### src/rtl/pc_redirect_sequencer_if.sv
// Stack-memory port used by pc_redirect_sequencer: request/ready handshake with
// 16-bit words; the sequencer is the master.
interface pc_redirect_sequencer_if #(
  parameter int unsigned ADDR_W = 32,
  parameter int unsigned DATA_W = 16
);
  logic              mem_req;
  logic              mem_we;
  logic [ADDR_W-1:0] mem_addr;
  logic [DATA_W-1:0] mem_wdata;
  logic [DATA_W-1:0] mem_rdata;
  logic              mem_ready;

  modport master (
    output mem_req, mem_we, mem_addr, mem_wdata,
    input  mem_rdata, mem_ready
  );

  modport slave (
    input  mem_req, mem_we, mem_addr, mem_wdata,
    output mem_rdata, mem_ready
  );
endinterface

### src/rtl/pc_redirect_sequencer.sv
// Sequences CALL/RET/RTI/interrupt stack traffic and drives the PC redirect,
// force-to-zero and stall controls; owns the stack pointer.
module pc_redirect_sequencer #(
  parameter int unsigned ADDR_W  = 32,
  parameter int unsigned DATA_W  = 16,
  parameter int unsigned SP_INIT = 2047
) (
  input  logic                     clk,
  input  logic                     reset,
  input  logic                     call_req,
  input  logic [31:0]              ret_addr,
  input  logic                     ret_req,
  input  logic                     rti_req,
  input  logic                     int_req,
  input  logic [31:0]              pc_in,
  input  logic [3:0]               flags_in,
  pc_redirect_sequencer_if.master  mem,
  output logic                     int_pulse,
  output logic                     redirect_valid,
  output logic [31:0]              redirect_pc,
  output logic                     flags_restore,
  output logic [3:0]               flags_out,
  output logic                     stall_out,
  output logic [ADDR_W-1:0]        sp
);

  typedef enum logic [3:0] {
    IDLE, PUSH_HI, PUSH_LO, PUSH_FL, INT_VEC, POP_FL, POP_LO, POP_HI, REDIRECT
  } state_t;

  state_t            state, state_n;
  logic              int_pending, is_int, is_rti, accept_int, xfer;
  logic [31:0]       pc_lat;
  logic [3:0]        flags_lat;
  logic [DATA_W-1:0] pc_lo, pc_hi;

  logic              req_c, we_c;
  logic [ADDR_W-1:0] addr_c;
  logic [DATA_W-1:0] wdata_c;

  assign mem.mem_req   = req_c;
  assign mem.mem_we    = we_c;
  assign mem.mem_addr  = addr_c;
  assign mem.mem_wdata = wdata_c;

  assign xfer        = req_c & mem.mem_ready;
  assign stall_out   = (state != IDLE);
  assign redirect_pc = {pc_hi, pc_lo};

  always_ff @(posedge clk) begin
    if (reset) state <= IDLE;
    else       state <= state_n;
  end

  always_comb begin
    state_n        = state;
    req_c          = 1'b0;
    we_c           = 1'b0;
    addr_c         = '0;
    wdata_c        = '0;
    int_pulse      = 1'b0;
    redirect_valid = 1'b0;
    flags_restore  = 1'b0;
    accept_int     = 1'b0;
    unique case (state)
      IDLE: begin
        if (rti_req)                     state_n = POP_FL;
        else if (ret_req)                state_n = POP_LO;
        else if (call_req)               state_n = PUSH_HI;
        else if (int_pending || int_req) begin
          state_n    = PUSH_HI;
          accept_int = 1'b1;
        end
      end
      PUSH_HI: begin
        req_c   = 1'b1;
        we_c    = 1'b1;
        addr_c  = sp;
        wdata_c = pc_lat[31:16];
        if (mem.mem_ready) state_n = PUSH_LO;
      end
      PUSH_LO: begin
        req_c   = 1'b1;
        we_c    = 1'b1;
        addr_c  = sp - ADDR_W'(1);
        wdata_c = pc_lat[15:0];
        if (mem.mem_ready) state_n = is_int ? PUSH_FL : IDLE;
      end
      PUSH_FL: begin
        req_c   = 1'b1;
        we_c    = 1'b1;
        addr_c  = sp - ADDR_W'(2);
        wdata_c = DATA_W'(flags_lat);
        if (mem.mem_ready) state_n = INT_VEC;
      end
      INT_VEC: begin
        int_pulse = 1'b1;
        state_n   = IDLE;
      end
      POP_FL: begin
        req_c  = 1'b1;
        addr_c = sp + ADDR_W'(1);
        if (mem.mem_ready) state_n = POP_LO;
      end
      // RTI pops sit one word deeper because the flags word is on top.
      POP_LO: begin
        req_c  = 1'b1;
        addr_c = sp + (is_rti ? ADDR_W'(2) : ADDR_W'(1));
        if (mem.mem_ready) state_n = POP_HI;
      end
      POP_HI: begin
        req_c  = 1'b1;
        addr_c = sp + (is_rti ? ADDR_W'(3) : ADDR_W'(2));
        if (mem.mem_ready) state_n = REDIRECT;
      end
      REDIRECT: begin
        redirect_valid = 1'b1;
        flags_restore  = is_rti;
        state_n        = IDLE;
      end
      default: state_n = IDLE;
    endcase
  end

  always_ff @(posedge clk) begin
    if (reset) begin
      sp          <= ADDR_W'(SP_INIT);
      int_pending <= 1'b0;
      is_int      <= 1'b0;
      is_rti      <= 1'b0;
      pc_lat      <= '0;
      flags_lat   <= '0;
      pc_lo       <= '0;
      pc_hi       <= '0;
      flags_out   <= '0;
    end else begin
      // Any int_req not consumed by this edge's acceptance stays pending.
      int_pending <= accept_int ? 1'b0 : (int_pending | int_req);
      if (state == IDLE) begin
        if (rti_req) begin
          is_rti <= 1'b1;
          is_int <= 1'b0;
        end else if (ret_req) begin
          is_rti <= 1'b0;
          is_int <= 1'b0;
        end else if (call_req) begin
          pc_lat <= ret_addr;
          is_rti <= 1'b0;
          is_int <= 1'b0;
        end else if (accept_int) begin
          pc_lat    <= pc_in;
          flags_lat <= flags_in;
          is_rti    <= 1'b0;
          is_int    <= 1'b1;
        end
      end
      if (xfer) begin
        case (state)
          PUSH_LO: if (!is_int) sp <= sp - ADDR_W'(2);
          PUSH_FL: sp <= sp - ADDR_W'(3);
          POP_FL:  flags_out <= mem.mem_rdata[3:0];
          POP_LO:  pc_lo <= mem.mem_rdata;
          POP_HI: begin
            pc_hi <= mem.mem_rdata;
            sp    <= sp + (is_rti ? ADDR_W'(3) : ADDR_W'(2));
          end
          default: ;
        endcase
      end
    end
  end

endmodule

### src/flat_wrapper.sv
// flat-port wrapper written by rule: the top's interface ports become plain ports
module pc_redirect_sequencer_flat 
#(
  parameter int unsigned ADDR_W  = 32,
  parameter int unsigned DATA_W  = 16,
  parameter int unsigned SP_INIT = 2047
)
  (clk, reset, call_req, ret_addr, ret_req, rti_req, int_req, pc_in, flags_in, int_pulse, redirect_valid, redirect_pc, flags_restore, flags_out, stall_out, sp, mem_mem_req, mem_mem_we, mem_mem_addr, mem_mem_wdata, mem_mem_rdata, mem_mem_ready);
  pc_redirect_sequencer_if #(.ADDR_W(ADDR_W), .DATA_W(DATA_W)) mem_i ();
  input  logic clk;
  input  logic reset;
  input  logic call_req;
  input  logic [31:0] ret_addr;
  input  logic ret_req;
  input  logic rti_req;
  input  logic int_req;
  input  logic [31:0] pc_in;
  input  logic [3:0] flags_in;
  output logic int_pulse;
  output logic redirect_valid;
  output logic [31:0] redirect_pc;
  output logic flags_restore;
  output logic [3:0] flags_out;
  output logic stall_out;
  output logic [ADDR_W-1:0] sp;
  output wire logic [$bits(mem_i.mem_req)-1:0] mem_mem_req;
  output wire logic [$bits(mem_i.mem_we)-1:0] mem_mem_we;
  output wire logic [$bits(mem_i.mem_addr)-1:0] mem_mem_addr;
  output wire logic [$bits(mem_i.mem_wdata)-1:0] mem_mem_wdata;
  input wire logic [$bits(mem_i.mem_rdata)-1:0] mem_mem_rdata;
  input wire logic [$bits(mem_i.mem_ready)-1:0] mem_mem_ready;
  assign mem_mem_req = mem_i.mem_req;
  assign mem_mem_we = mem_i.mem_we;
  assign mem_mem_addr = mem_i.mem_addr;
  assign mem_mem_wdata = mem_i.mem_wdata;
  assign mem_i.mem_rdata = mem_mem_rdata;
  assign mem_i.mem_ready = mem_mem_ready;
  pc_redirect_sequencer #(.ADDR_W(ADDR_W), .DATA_W(DATA_W), .SP_INIT(SP_INIT)) u_core (.clk(clk), .reset(reset), .call_req(call_req), .ret_addr(ret_addr), .ret_req(ret_req), .rti_req(rti_req), .int_req(int_req), .pc_in(pc_in), .flags_in(flags_in), .mem(mem_i), .int_pulse(int_pulse), .redirect_valid(redirect_valid), .redirect_pc(redirect_pc), .flags_restore(flags_restore), .flags_out(flags_out), .stall_out(stall_out), .sp(sp));
endmodule
### config.mk
export PLATFORM = ihp-sg13g2
export DESIGN_NAME = pc_redirect_sequencer_flat
export DESIGN_NICKNAME = d
export VERILOG_FILES = /design/src/rtl/pc_redirect_sequencer_if.sv /design/src/rtl/pc_redirect_sequencer.sv /design/src/flat_wrapper.sv
export SDC_FILE = /design/constraint.sdc
export NUM_CORES = 1
export LEC_CHECK = 0
export BUFFER_PORTS_ARGS = -buffer_cell sg13g2_buf_4
export CORE_AREA = 25 25 198 201
export CTS_BUF_LIST = sg13g2_buf_8
export DETAILED_ROUTE_END_ITERATION = 12
export DIE_AREA = 0 0 223 226
export PLACE_DENSITY = 0.89
export SETUP_SLACK_MARGIN = 0.02
export SLEW_MARGIN = 20
export SYNTH_ARGS = -nofsm -noshare
export SYNTH_HDL_FRONTEND = slang
export SYNTH_SLANG_ARGS = --single-unit
### constraint.sdc
create_clock -name clk -period 6.1 [get_ports clk]
set_clock_uncertainty 0.05 [all_clocks]
set_input_delay 1.525 -clock clk [delete_from_list [all_inputs] [get_ports clk]]
set_output_delay 1.525 -clock clk [all_outputs]
set_load 0.03 [all_outputs]
==> impl_metrics.toml, run 1 <==
[setup_path]
setup.worst_path.class = "reg2out"
cp-start-kind = "register"
endpoint_kind = "primary output"
critPathMostFrequentCell = "buf_1"
crit_fanout = 7
critical_path_arrival_ns = 2.61
crit_chain = "buf_1, buf_1, nor2b_1, a21o_1, a221oi_1, nand2_1, or4_1, and2_1, o21ai_1, nand3_1, buf_4"
cpMaxStageDelayCell = "a221oi_1"
worstPathRequired_ns = 4.53
crit_path_max_incr_delay_ns = 0.43

[cts]
cts_sinks = 111
clk_pin_slew_ns = 0.03
ctsResizeCount = 0
ctsHtreeMaxLevel = 4
ctsHoldBuffers = 0
post_cts.repair.setup_buffers = 0
root_buffer = "buf_8"
clk_path_buf_depth = 2
clk_latency_ns = 0.24
cts_buffers = 17
cts_tree = "done"

[power]
p_leak_nw = 584
peakVddDrop_mv = 2.67
powerDensity_mw_per_mm2 = 130

[status]
outcome = "complete, but fails checks"
violations = "fanout limit"

[global_routing]
grt_pass1_vias = 11900
gr-usage-metal2 = 0.351
metal4_usage = 0.0103
antenna_found_initial = 0
top_usage_layer = "Metal2"
grt_max_degree = 17
grt_usage = 0.144
gr-total-overflow = 0
grt_pass1_wl_microns = 84300
use_metal3 = 0.227

[synthesis]
synthTopCellsByArea = "dfrbpq_1, nand2_1, o21ai_1"
netlist.area_leader.share = 0.288
synthCells = 1563
ys_seq_area_frac = 0.288
ys.flop_type = "dfrbpq_1"
synth_top_cell_by_area = "dfrbpq_1"
synth_top_cells_by_count = "nand2_1, o21ai_1, nor2_1"
ys_types = 38
synth_area_sq_mm = 0.0189
ys_ff_latch = 111
synth_most_common_cell = "nand2_1"
avgSynthCellArea_sq_um = 12.1
yosys_warnings = 1

[sta]
setup_viol = 0
finalCriticalPeriod_ns = 4.19
drv_fanout = 1
max_slew_margin = 0.742
fmax_ghz = 0.239
finalSetupTns_ns = 0
drv_slew = 0
rsz0062_at_grt = "false"
worst_pin_slew_ns = 0.646
hold_viol = 0
fin_crit_sh = 0.686

[floorplan]
die_h_microns = 226
dieWidth_microns = 223
ios = 213
rows = 46
core_area_sq_mm = 0.0300
die_area_sq_mm = 0.0504
tap_cells = 0
start_util = 0.631

[route]
wire_per_inst_microns = 29.3
drt_pre_antenna_iters = 5
drtIter0Drc = 1359
vias = 12900
final_antenna_net_count = 0
drc = 0
routed_wl_microns = 55600
via_per_inst = 6.82

[hold_path]
worstHoldPathType = "reg2reg"

[placed_design]
numPortBuffers = 212
dp_hpwl_microns = 45200
globalplace.congestion = 0.610
postPlaceCellArea_sq_mm = 0.0224
dp.cells = 1878

[job]
drv_cap = 0

[cells_and_area]
drive_gt1_frac = 0.131
finalInstanceArea_sq_mm = 0.0228
num_antenna_cells = 0
syn_to_final_growth_pct = 20.6
nNetsFinal = 1988
fin_cells = 1896
sequential cells by signal, summed over array words and instances, names as in the netlist:
| register | count |
|---|---|
| u_core.pc_hi | 16 |
| u_core.pc_lo | 16 |
| u_core.is_int | 1 |
| u_core.pc_lat | 32 |
| u_core.state | 4 |
| u_core.flags_out | 4 |
| u_core.sp | 32 |
| u_core.is_rti | 1 |
| u_core.int_pending | 1 |
| u_core.flags_lat | 4 |
per-layer routing:
metal	vias to the layer above	wire, microns
Metal5	-	396
Metal4	56	6160
Metal3	996	24600
Metal2	5824	24500
Metal1	6056	-
critical path: cells and delay by family, from the launching register on:
kind | cells | cell delay (ns)
AOI/OAI and AO/OA | 3 | 0.72
buffers and inverters | 3 | 0.47
DFF | 1 | 0.24
and+or+nand+nor | 5 | 0.94
where the power goes:
group	total [W]	internal [W]	switching (W)
clock	0.000391	0.000204	0.000186
sequential	0.00113	0.00109	0.0000425
combinational	0.00145	0.000508	0.000940
kinds of logic after synthesis:
logic type / count (synthesis) / share of synthesized area
flops: 111 / 0.288
buf+inv: 220 / 0.0982
simple gates: 729 / 0.333
xor+xnor: 44 / 0.0338
mux: 13 / 0.0135
compound gates: 445 / 0.233
other cells: 1 / 0.000384
worst paths after layout:
kind                                                   start                            end  slack [ns]  depth (start not counted)
worst min register to register    u_core.is_int$_SDFFE_PP0P_     u_core.is_int$_SDFFE_PP0P_        0.24                          2
worst max register to register  u_core.state[1]$_SDFFE_PP0P_  u_core.pc_lat[1]$_SDFFE_PP0P_        3.49                         13
worst max-delay path            u_core.state[0]$_SDFFE_PP0P_               mem_mem_addr[29]        1.91                         11
worst min-delay path              u_core.is_int$_SDFFE_PP0P_     u_core.is_int$_SDFFE_PP0P_        0.24                          2
area by class of cell:
cell class / count / area [sq um]
Clock inverter: 1 / 5.44
Timing Repair Buffer: 382 / 4310
Tie cell: 111 / 806
Fill cell: 1436 / 7170
Inverter: 43 / 234
Multi-Input combinational cell: 1231 / 11600
Sequential cell: 111 / 5440
Clock buffer: 17 / 401
metrics by stage:
step	hold slack (ns)	setup slack (ns)	total power (W)	util
final	0.241	1.91	0.00297	0.761
after global routing	0.260	1.71	0.00310	0.761
after CTS	0.242	1.95	0.00294	0.761
after detailed placement	0.232	2.24	0.00255	0.747
after global placement	0.224	2.33	0.00251	0.747
after floorplan	0.212	2.76	0.00207	-
placed cells by master (no fill, tap or decap), types with 2 or more instances in the layout:
cell,instances
a21o_1,22
nand2_1,214
nor4_2,7
nor2b_1,42
nand3b_1,5
nor3_2,2
a21oi_2,3
and3_1,7
nand2b_1,25
nand3_1,66
buf_4,212
tiehi,111
xnor2_1,34
nor4_1,27
nand4_1,23
a22oi_1,52
nor3_1,59
xor2_1,10
nor2_1,166
and4_1,7
or3_1,6
inv_1,44
o21ai_1,171
mux2_1,12
buf_8,17
a221oi_1,32
or4_1,11
and2_1,35
buf_1,170
dfrbpq_1,111
or2_1,20
nand2_2,3
nor2_2,3
a21oi_1,165
(Power assumes the default switching activity.)
==> inputs of run 2 (changes only) <==
--- a/config.mk
+++ b/config.mk
@@ -5,12 +5,13 @@
 export SDC_FILE = /design/constraint.sdc
 export NUM_CORES = 1
 export LEC_CHECK = 0
+export ABC_AREA = 1
 export BUFFER_PORTS_ARGS = -buffer_cell sg13g2_buf_4
-export CORE_AREA = 25 25 198 201
+export CORE_AREA = 25 25 204 207
 export CTS_BUF_LIST = sg13g2_buf_8
 export DETAILED_ROUTE_END_ITERATION = 12
-export DIE_AREA = 0 0 223 226
-export PLACE_DENSITY = 0.89
+export DIE_AREA = 0 0 229 232
+export PLACE_DENSITY = 0.8
 export SETUP_SLACK_MARGIN = 0.02
 export SLEW_MARGIN = 20
 export SYNTH_ARGS = -nofsm -noshare
==> constraint.sdc (replaced) <==
create_clock -name clk -period 3.6 [get_ports clk]
set_clock_uncertainty 0.05 [all_clocks]
set_input_delay 0.9 -clock clk [delete_from_list [all_inputs] [get_ports clk]]
set_output_delay 0.9 -clock clk [all_outputs]
set_load 0.03 [all_outputs]
==> run 2 against run 1 <==
The flow finishes with violations (fanout limit, setup timing). Count of clock-buffer cells in the layout is the same. Flip-flop and latch count unchanged. Synthesized cell count down 14%. Critical path type unchanged.
==> impl_metrics.toml, run 2 <==
[setup_path]
worst-path-buf-inv = 3
cp_top_family = "simple AND/OR/NAND/NOR gates"
worstPathRequired_ns = 2.65
setup.worst_path.class = "reg2out"
crit_fanout = 6
cp-start-kind = "register"
cpMaxStageDelayCell = "dfrbpq_1"
endpoint_kind = "primary output"
critPathMostFrequentCell = "nand2_2"
crit_path_max_incr_delay_ns = 0.19
critical_path_arrival_ns = 2.66
startpoint = "u_core.sp[0]$_SDFFE_PP1P_"
reg2reg_from = "u_core.sp[0]$_SDFFE_PP1P_"

[synthesis]
synthCells = 1347
avgSynthCellArea_sq_um = 12.4
ys_seq_area_frac = 0.327
synth_area_sq_mm = 0.0166
ys_ff_latch = 111
ys_types = 33
ys.flop_type = "dfrbpq_1"
netlist.area_leader.share = 0.327
synth_top_cells_by_count = "nand2_1, o21ai_1, inv_1"
synthTopCellsByArea = "dfrbpq_1, o21ai_1, a21oi_1"
synth_top_cell_by_area = "dfrbpq_1"
synth_most_common_cell = "nand2_1"
yosys_warnings = 1

[status]
outcome = "complete, but fails checks"
violations = "fanout limit, setup timing"

[hold_path]
hp-start = "u_core.pc_lo[6]$_SDFFE_PP0P_"
worstHoldPathType = "reg2reg"

[global_routing]
gr-total-overflow = 0
grt_usage = 0.110
grt_pass1_vias = 10200
antenna_found_initial = 0
grt_pass1_wl_microns = 68400
grt_max_degree = 17

[sta]
hold_viol = 0
fin_crit_sh = 1.00
setup_viol = 2
worst_pin_slew_ns = 0.477
fmax_ghz = 0.277
rsz0062_at_grt = "true"
fin_ws_ns = -0.0146
max_slew_margin = 0.810
drv_fanout = 1
drv_slew = 0
finalCriticalPeriod_ns = 3.61

[cts]
clk_latency_ns = 0.24
root_buffer = "buf_8"
cts_buffers = 17
cts_sinks = 111
clk_pin_slew_ns = 0.04
clk_path_buf_depth = 2
cts_tree = "done"
ctsHtreeMaxLevel = 4
ctsHoldBuffers = 0

[route]
drt_pre_antenna_iters = 5
routed_wl_microns = 44500
wire_per_inst_microns = 25.2
wl_metal4_microns = 3170
final_antenna_net_count = 0
drtIter0Drc = 675
via_per_inst = 5.90
vias = 10400
routedLengthmetal2_microns = 21500
drc = 0
dr_wl_metal3_microns = 19800

[cells_and_area]
syn_to_final_growth_pct = 27.6
mostFrequentLayoutCells = "buf_4, nand2_1, o21ai_1, buf_1, inv_1"
fin_cells = 1767
num_antenna_cells = 0
nNetsFinal = 1859
top_regs = "u_core.pc_lat: 32 flops, u_core.sp: 32 flops"
nFillCells = 1662
layout_commonest_cell = "buf_4"
drive_gt1_frac = 0.179

[placed_design]
numPortBuffers = 212
pre_cts_ws_ns = 0.103
globalplace.congestion = 0.589
dp_hpwl_microns = 36500
dp.cells = 1683

[floorplan]
core_area_sq_mm = 0.0317
die_h_microns = 232
ios = 213
start_util = 0.524
dieWidth_microns = 229
rows = 47
tap_cells = 0
die_area_sq_mm = 0.0531

[power]
powerDensity_mw_per_mm2 = 260
finalPower_w = 0.00551
peakVddDrop_mv = 9.03
p_leak_nw = 789

[job]
drv_cap = 0
-- run 2: cell types whose count changed after synthesis, moves of 29 or more --
cell     previous run  this run
inv_1              43       165
nor2_1            166        98
buf_1             118        72
nor3_1             59        16
xnor2_1            34        69
buf_2              34         2
a22oi_1            52        23
-- run 2: logic make-up (layout without fill, tap and decap cells) --
| family | count (synthesis) | count (layout) | synth area share |
|---|---|---|---|
| buffers and inverters | 280 | 590 | 0.135 |
| flip-flops | 111 | 111 | 0.327 |
| other | 1 | 111 | 0.000436 |
| AND/OR/NAND/NOR | 474 | 474 | 0.234 |
| XOR/XNOR | 71 | 71 | 0.0619 |
| AO/OA/AOI/OAI | 410 | 410 | 0.242 |
-- run 2: tightest hold or removal path: cells and delay by family, from the launching register on --
| kind | cells | cell delay [ns] |
|---|---|---|
| flip-flops | 1 | 0.18 |
| AO/OA/AOI/OAI | 1 | 0.05 |
| buffers and inverters | 1 | 0.03 |
-- run 2: cell type report --
| type | instances | area [sq um] | share of cell area |
|---|---|---|---|
| clock buffers | 17 | 401 | 0.0189 |
| inverters | 174 | 976 | 0.0460 |
| tie cells | 111 | 806 | 0.0380 |
| clock inverters | 1 | 5.44 | 0.000256 |
| multi-input cells | 955 | 9060 | 0.427 |
| flip-flops and latches | 111 | 5450 | 0.257 |
| repair buffers | 398 | 4530 | 0.213 |
-- run 2: repair_timing --
item | 4_1_cts | 5_1_grt
pin swaps | 11 | 22
resized for setup | 17 | 34
setup buffers | 37 | 29
endpoints found under the setup margin | 9 | 14
-- run 2: power breakdown --
group / internal (W) / total (W) / switching [W]
Clock: 0.000346 / 0.000662 / 0.000315
Combinational: 0.00113 / 0.00290 / 0.00177
Sequential: 0.00186 / 0.00195 / 0.0000931
Total: 0.00333 / 0.00551 / 0.00218
-- run 2: metal layers --
layer	share of wire	up-vias	global-route usage
Metal1	-	5265	-
Metal2	0.48	4672	0.265
Metal5	0.000045	-	0
Metal4	0.071	2	0.00717
Metal3	0.45	492	0.177
-- run 2: final timing paths --
kind | to | slack [ns] | cells after the start
max | mem_mem_addr[29] | -0.01 | 25
min | u_core.pc_lo[6]$_SDFFE_PP0P_ | 0.24 | 2
max reg2reg | u_core.sp[28]$_SDFFE_PP0P_ | 0.01 | 42
min reg2reg | u_core.pc_lo[6]$_SDFFE_PP0P_ | 0.24 | 2
-- run 2: metrics by stage --
step | hold WS [ns] | util | instance area [sq um] | setup TNS, ns
floorplan | 0.246 | - | 17400 | 0
global placement | 0.228 | 0.634 | 20100 | 0
detailed placement | 0.233 | 0.634 | 20100 | 0
CTS | 0.244 | 0.659 | 20900 | -0.0144
global route | 0.254 | 0.669 | 21200 | -0.862
finish | 0.240 | 0.669 | 21200 | -0.0200
==> inputs of run 3 (changes only) <==
--- a/config.mk
+++ b/config.mk
@@ -6,12 +6,12 @@
 export NUM_CORES = 1
 export LEC_CHECK = 0
 export ABC_AREA = 1
-export BUFFER_PORTS_ARGS = -buffer_cell sg13g2_buf_4
-export CORE_AREA = 25 25 204 207
+export CORE_AREA = 25 25 185 188
 export CTS_BUF_LIST = sg13g2_buf_8
 export DETAILED_ROUTE_END_ITERATION = 12
-export DIE_AREA = 0 0 229 232
-export PLACE_DENSITY = 0.8
+export DIE_AREA = 0 0 210 213
+export DONT_BUFFER_PORTS = 1
+export PLACE_DENSITY = 0.94
 export SETUP_SLACK_MARGIN = 0.02
 export SLEW_MARGIN = 20
 export SYNTH_ARGS = -nofsm -noshare
==> constraint.sdc (replaced) <==
create_clock -name clk -period 4.2 [get_ports clk]
set_clock_uncertainty 0.05 [all_clocks]
set_input_delay 1.05 -clock clk [delete_from_list [all_inputs] [get_ports clk]]
set_output_delay 1.05 -clock clk [all_outputs]
set_load 0.03 [all_outputs]
==> run 3 against run 2 <==
The flow finishes with violations (fanout limit). Critical path depth stayed put. Flip-flop and latch count stayed put. Wire length is 8.6% lower. Sequential share of layout area is 5.0 points higher. Worst hold slack better by 0.035 ns. Critical endpoint is now mem_mem_addr[31]. Critical path type unchanged. Sequential power is 12% lower. Count of clock-buffer cells in the layout stayed put. Global-route usage is 0.54 points higher. Via count is 5.5% lower.
==> impl_metrics.toml, run 3 (same netlist as run 2, synthesis figures left out) <==
[cells_and_area]
top_regs = "u_core.pc_lat: 32 flops, u_core.sp: 32 flops"
syn_to_final_growth_pct = 6.56
nFillCells = 1210
drive_gt1_frac = 0.0556
num_antenna_cells = 0
layout_commonest_cell = "nand2_1"
fin_cells = 1511
mostFrequentLayoutCells = "nand2_1, o21ai_1, inv_1, a21oi_1, buf_1"
nNetsFinal = 1603

[cts]
clk_pin_slew_ns = 0.04
cts_buffers = 17
cts_sinks = 111
cts_tree = "done"
root_buffer = "buf_8"
clk_latency_ns = 0.24
clk_path_buf_depth = 2
ctsHtreeMaxLevel = 4

[floorplan]
dieWidth_microns = 210
core_area_sq_mm = 0.0253
die_h_microns = 213
start_util = 0.658
rows = 42
tap_cells = 0
die_area_sq_mm = 0.0447
ios = 213

[setup_path]
worstPathRequired_ns = 3.10
cp-start-kind = "register"
critical_path_arrival_ns = 3.02
endpoint_kind = "primary output"
crit_fanout = 6
ff2ff_path_depth = 25
setup.worst_path.class = "reg2out"

[status]
violations = "fanout limit"
outcome = "complete, but fails checks"

[sta]
finalCriticalPeriod_ns = 4.12
max_slew_margin = 0.815
worst_pin_slew_ns = 0.463
whs_ns = 0.275
drv_slew = 0
hold_viol = 0
fin_ws_ns = 0.0846
drv_fanout = 1
fmax_ghz = 0.243
setup_viol = 0
rsz0062_at_grt = "true"
fin_crit_sh = 0.980

[placed_design]
pre_cts_ws_ns = 0.205
numPortBuffers = 0
dp_hpwl_microns = 33100
globalplace.congestion = 0.625
dp.cells = 1465

[route]
wire_per_inst_microns = 26.9
routed_wl_microns = 40600
drt_pre_antenna_iters = 5
final_antenna_net_count = 0
drtIter0Drc = 858
drc = 0
via_per_inst = 6.53
vias = 9860

[power]
powerDensity_mw_per_mm2 = 244
peakVddDrop_mv = 6.77
p_leak_nw = 566

[global_routing]
grt_pass1_vias = 8763
gr-total-overflow = 0
grt_max_degree = 66
grt_pass1_wl_microns = 60800
antenna_found_initial = 0
grt_usage = 0.116

[hold_path]
worstHoldPathType = "reg2reg"
hold_depth = 2

[job]
drv_cap = 0
run 3: timing repair:
item	in CTS	in global routing
hold buffers	0	0
setup buffers	1	27
cloned	0	0
resized for setup	2	20
pin swaps	1	14
endpoints found under the hold margin	0	0
setup endpoints to repair	3	10
run 3: critical path: stages, from the launching register on:
cell and delay (ns):
dfrbpq_2 0.21, nand2_2 0.08, nand2_2 0.05, nand2_2 0.06
nor2_2 0.08, nand2_2 0.08, nor2_2 0.08, nand2_2 0.08
nor3_2 0.18, nand3_1 0.18, nor3_2 0.15, nand2_2 0.09
nor2_2 0.10, nand2_2 0.09, nor3_2 0.13, nand2_2 0.11
nor3_2 0.15, nand3_1 0.19, nor3_2 0.16, buf_8 0.11
nand3_1 0.08, nand2_1 0.07, nor2_2 0.04, nor2b_2 0.06
nand2_2 0.06, buf_8 0.09
run 3: metrics by stage:
stage | instance area [sq um] | setup TNS, ns | utilization | power [W]
final | 17700 | 0 | 0.701 | 0.00432
after global routing | 17700 | -0.354 | 0.701 | 0.00457
after CTS | 17400 | 0 | 0.690 | 0.00425
after detailed placement | 17000 | 0 | 0.673 | 0.00368
after global placement | 17000 | 0 | 0.673 | 0.00363
after floorplan | 17400 | 0 | - | 0.00326
run 3: cell type report:
cell class | count | area (sq um) | share of cell area
multi-input cells | 955 | 9000 | 0.508
flip-flops and latches | 111 | 5440 | 0.307
repair buffers | 142 | 1100 | 0.0622
inverters | 174 | 971 | 0.0547
tie cells | 111 | 806 | 0.0454
clock buffers | 17 | 401 | 0.0226
clock inverters | 1 | 5.44 | 0.000307
run 3: power by group:
group | internal, W | switching (W)
Clock | 0.000297 | 0.000268
Combinational | 0.000667 | 0.00138
Sequential | 0.00159 | 0.000119
run 3: final timing paths:
kind | slack (ns) | to | start
min reg2reg | 0.28 | u_core.is_int$_SDFFE_PP0P_ | u_core.is_int$_SDFFE_PP0P_
min | 0.28 | u_core.is_int$_SDFFE_PP0P_ | u_core.is_int$_SDFFE_PP0P_
max | 0.08 | mem_mem_addr[31] | u_core.sp[0]$_SDFFE_PP1P_
max reg2reg | 0.99 | u_core.sp[29]$_SDFFE_PP0P_ | u_core.sp[1]$_SDFFE_PP1P_
run 3: metal layers:
| metal | global-route usage | share of wire | up-vias | wire [microns] |
|---|---|---|---|---|
| Metal3 | 0.177 | 0.44 | 603 | 17900 |
| Metal5 | 0 | 0.0014 | - | 57 |
| Metal4 | 0.00569 | 0.087 | 15 | 3540 |
| Metal2 | 0.293 | 0.47 | 4480 | 19100 |
| Metal1 | - | - | 4762 | - |
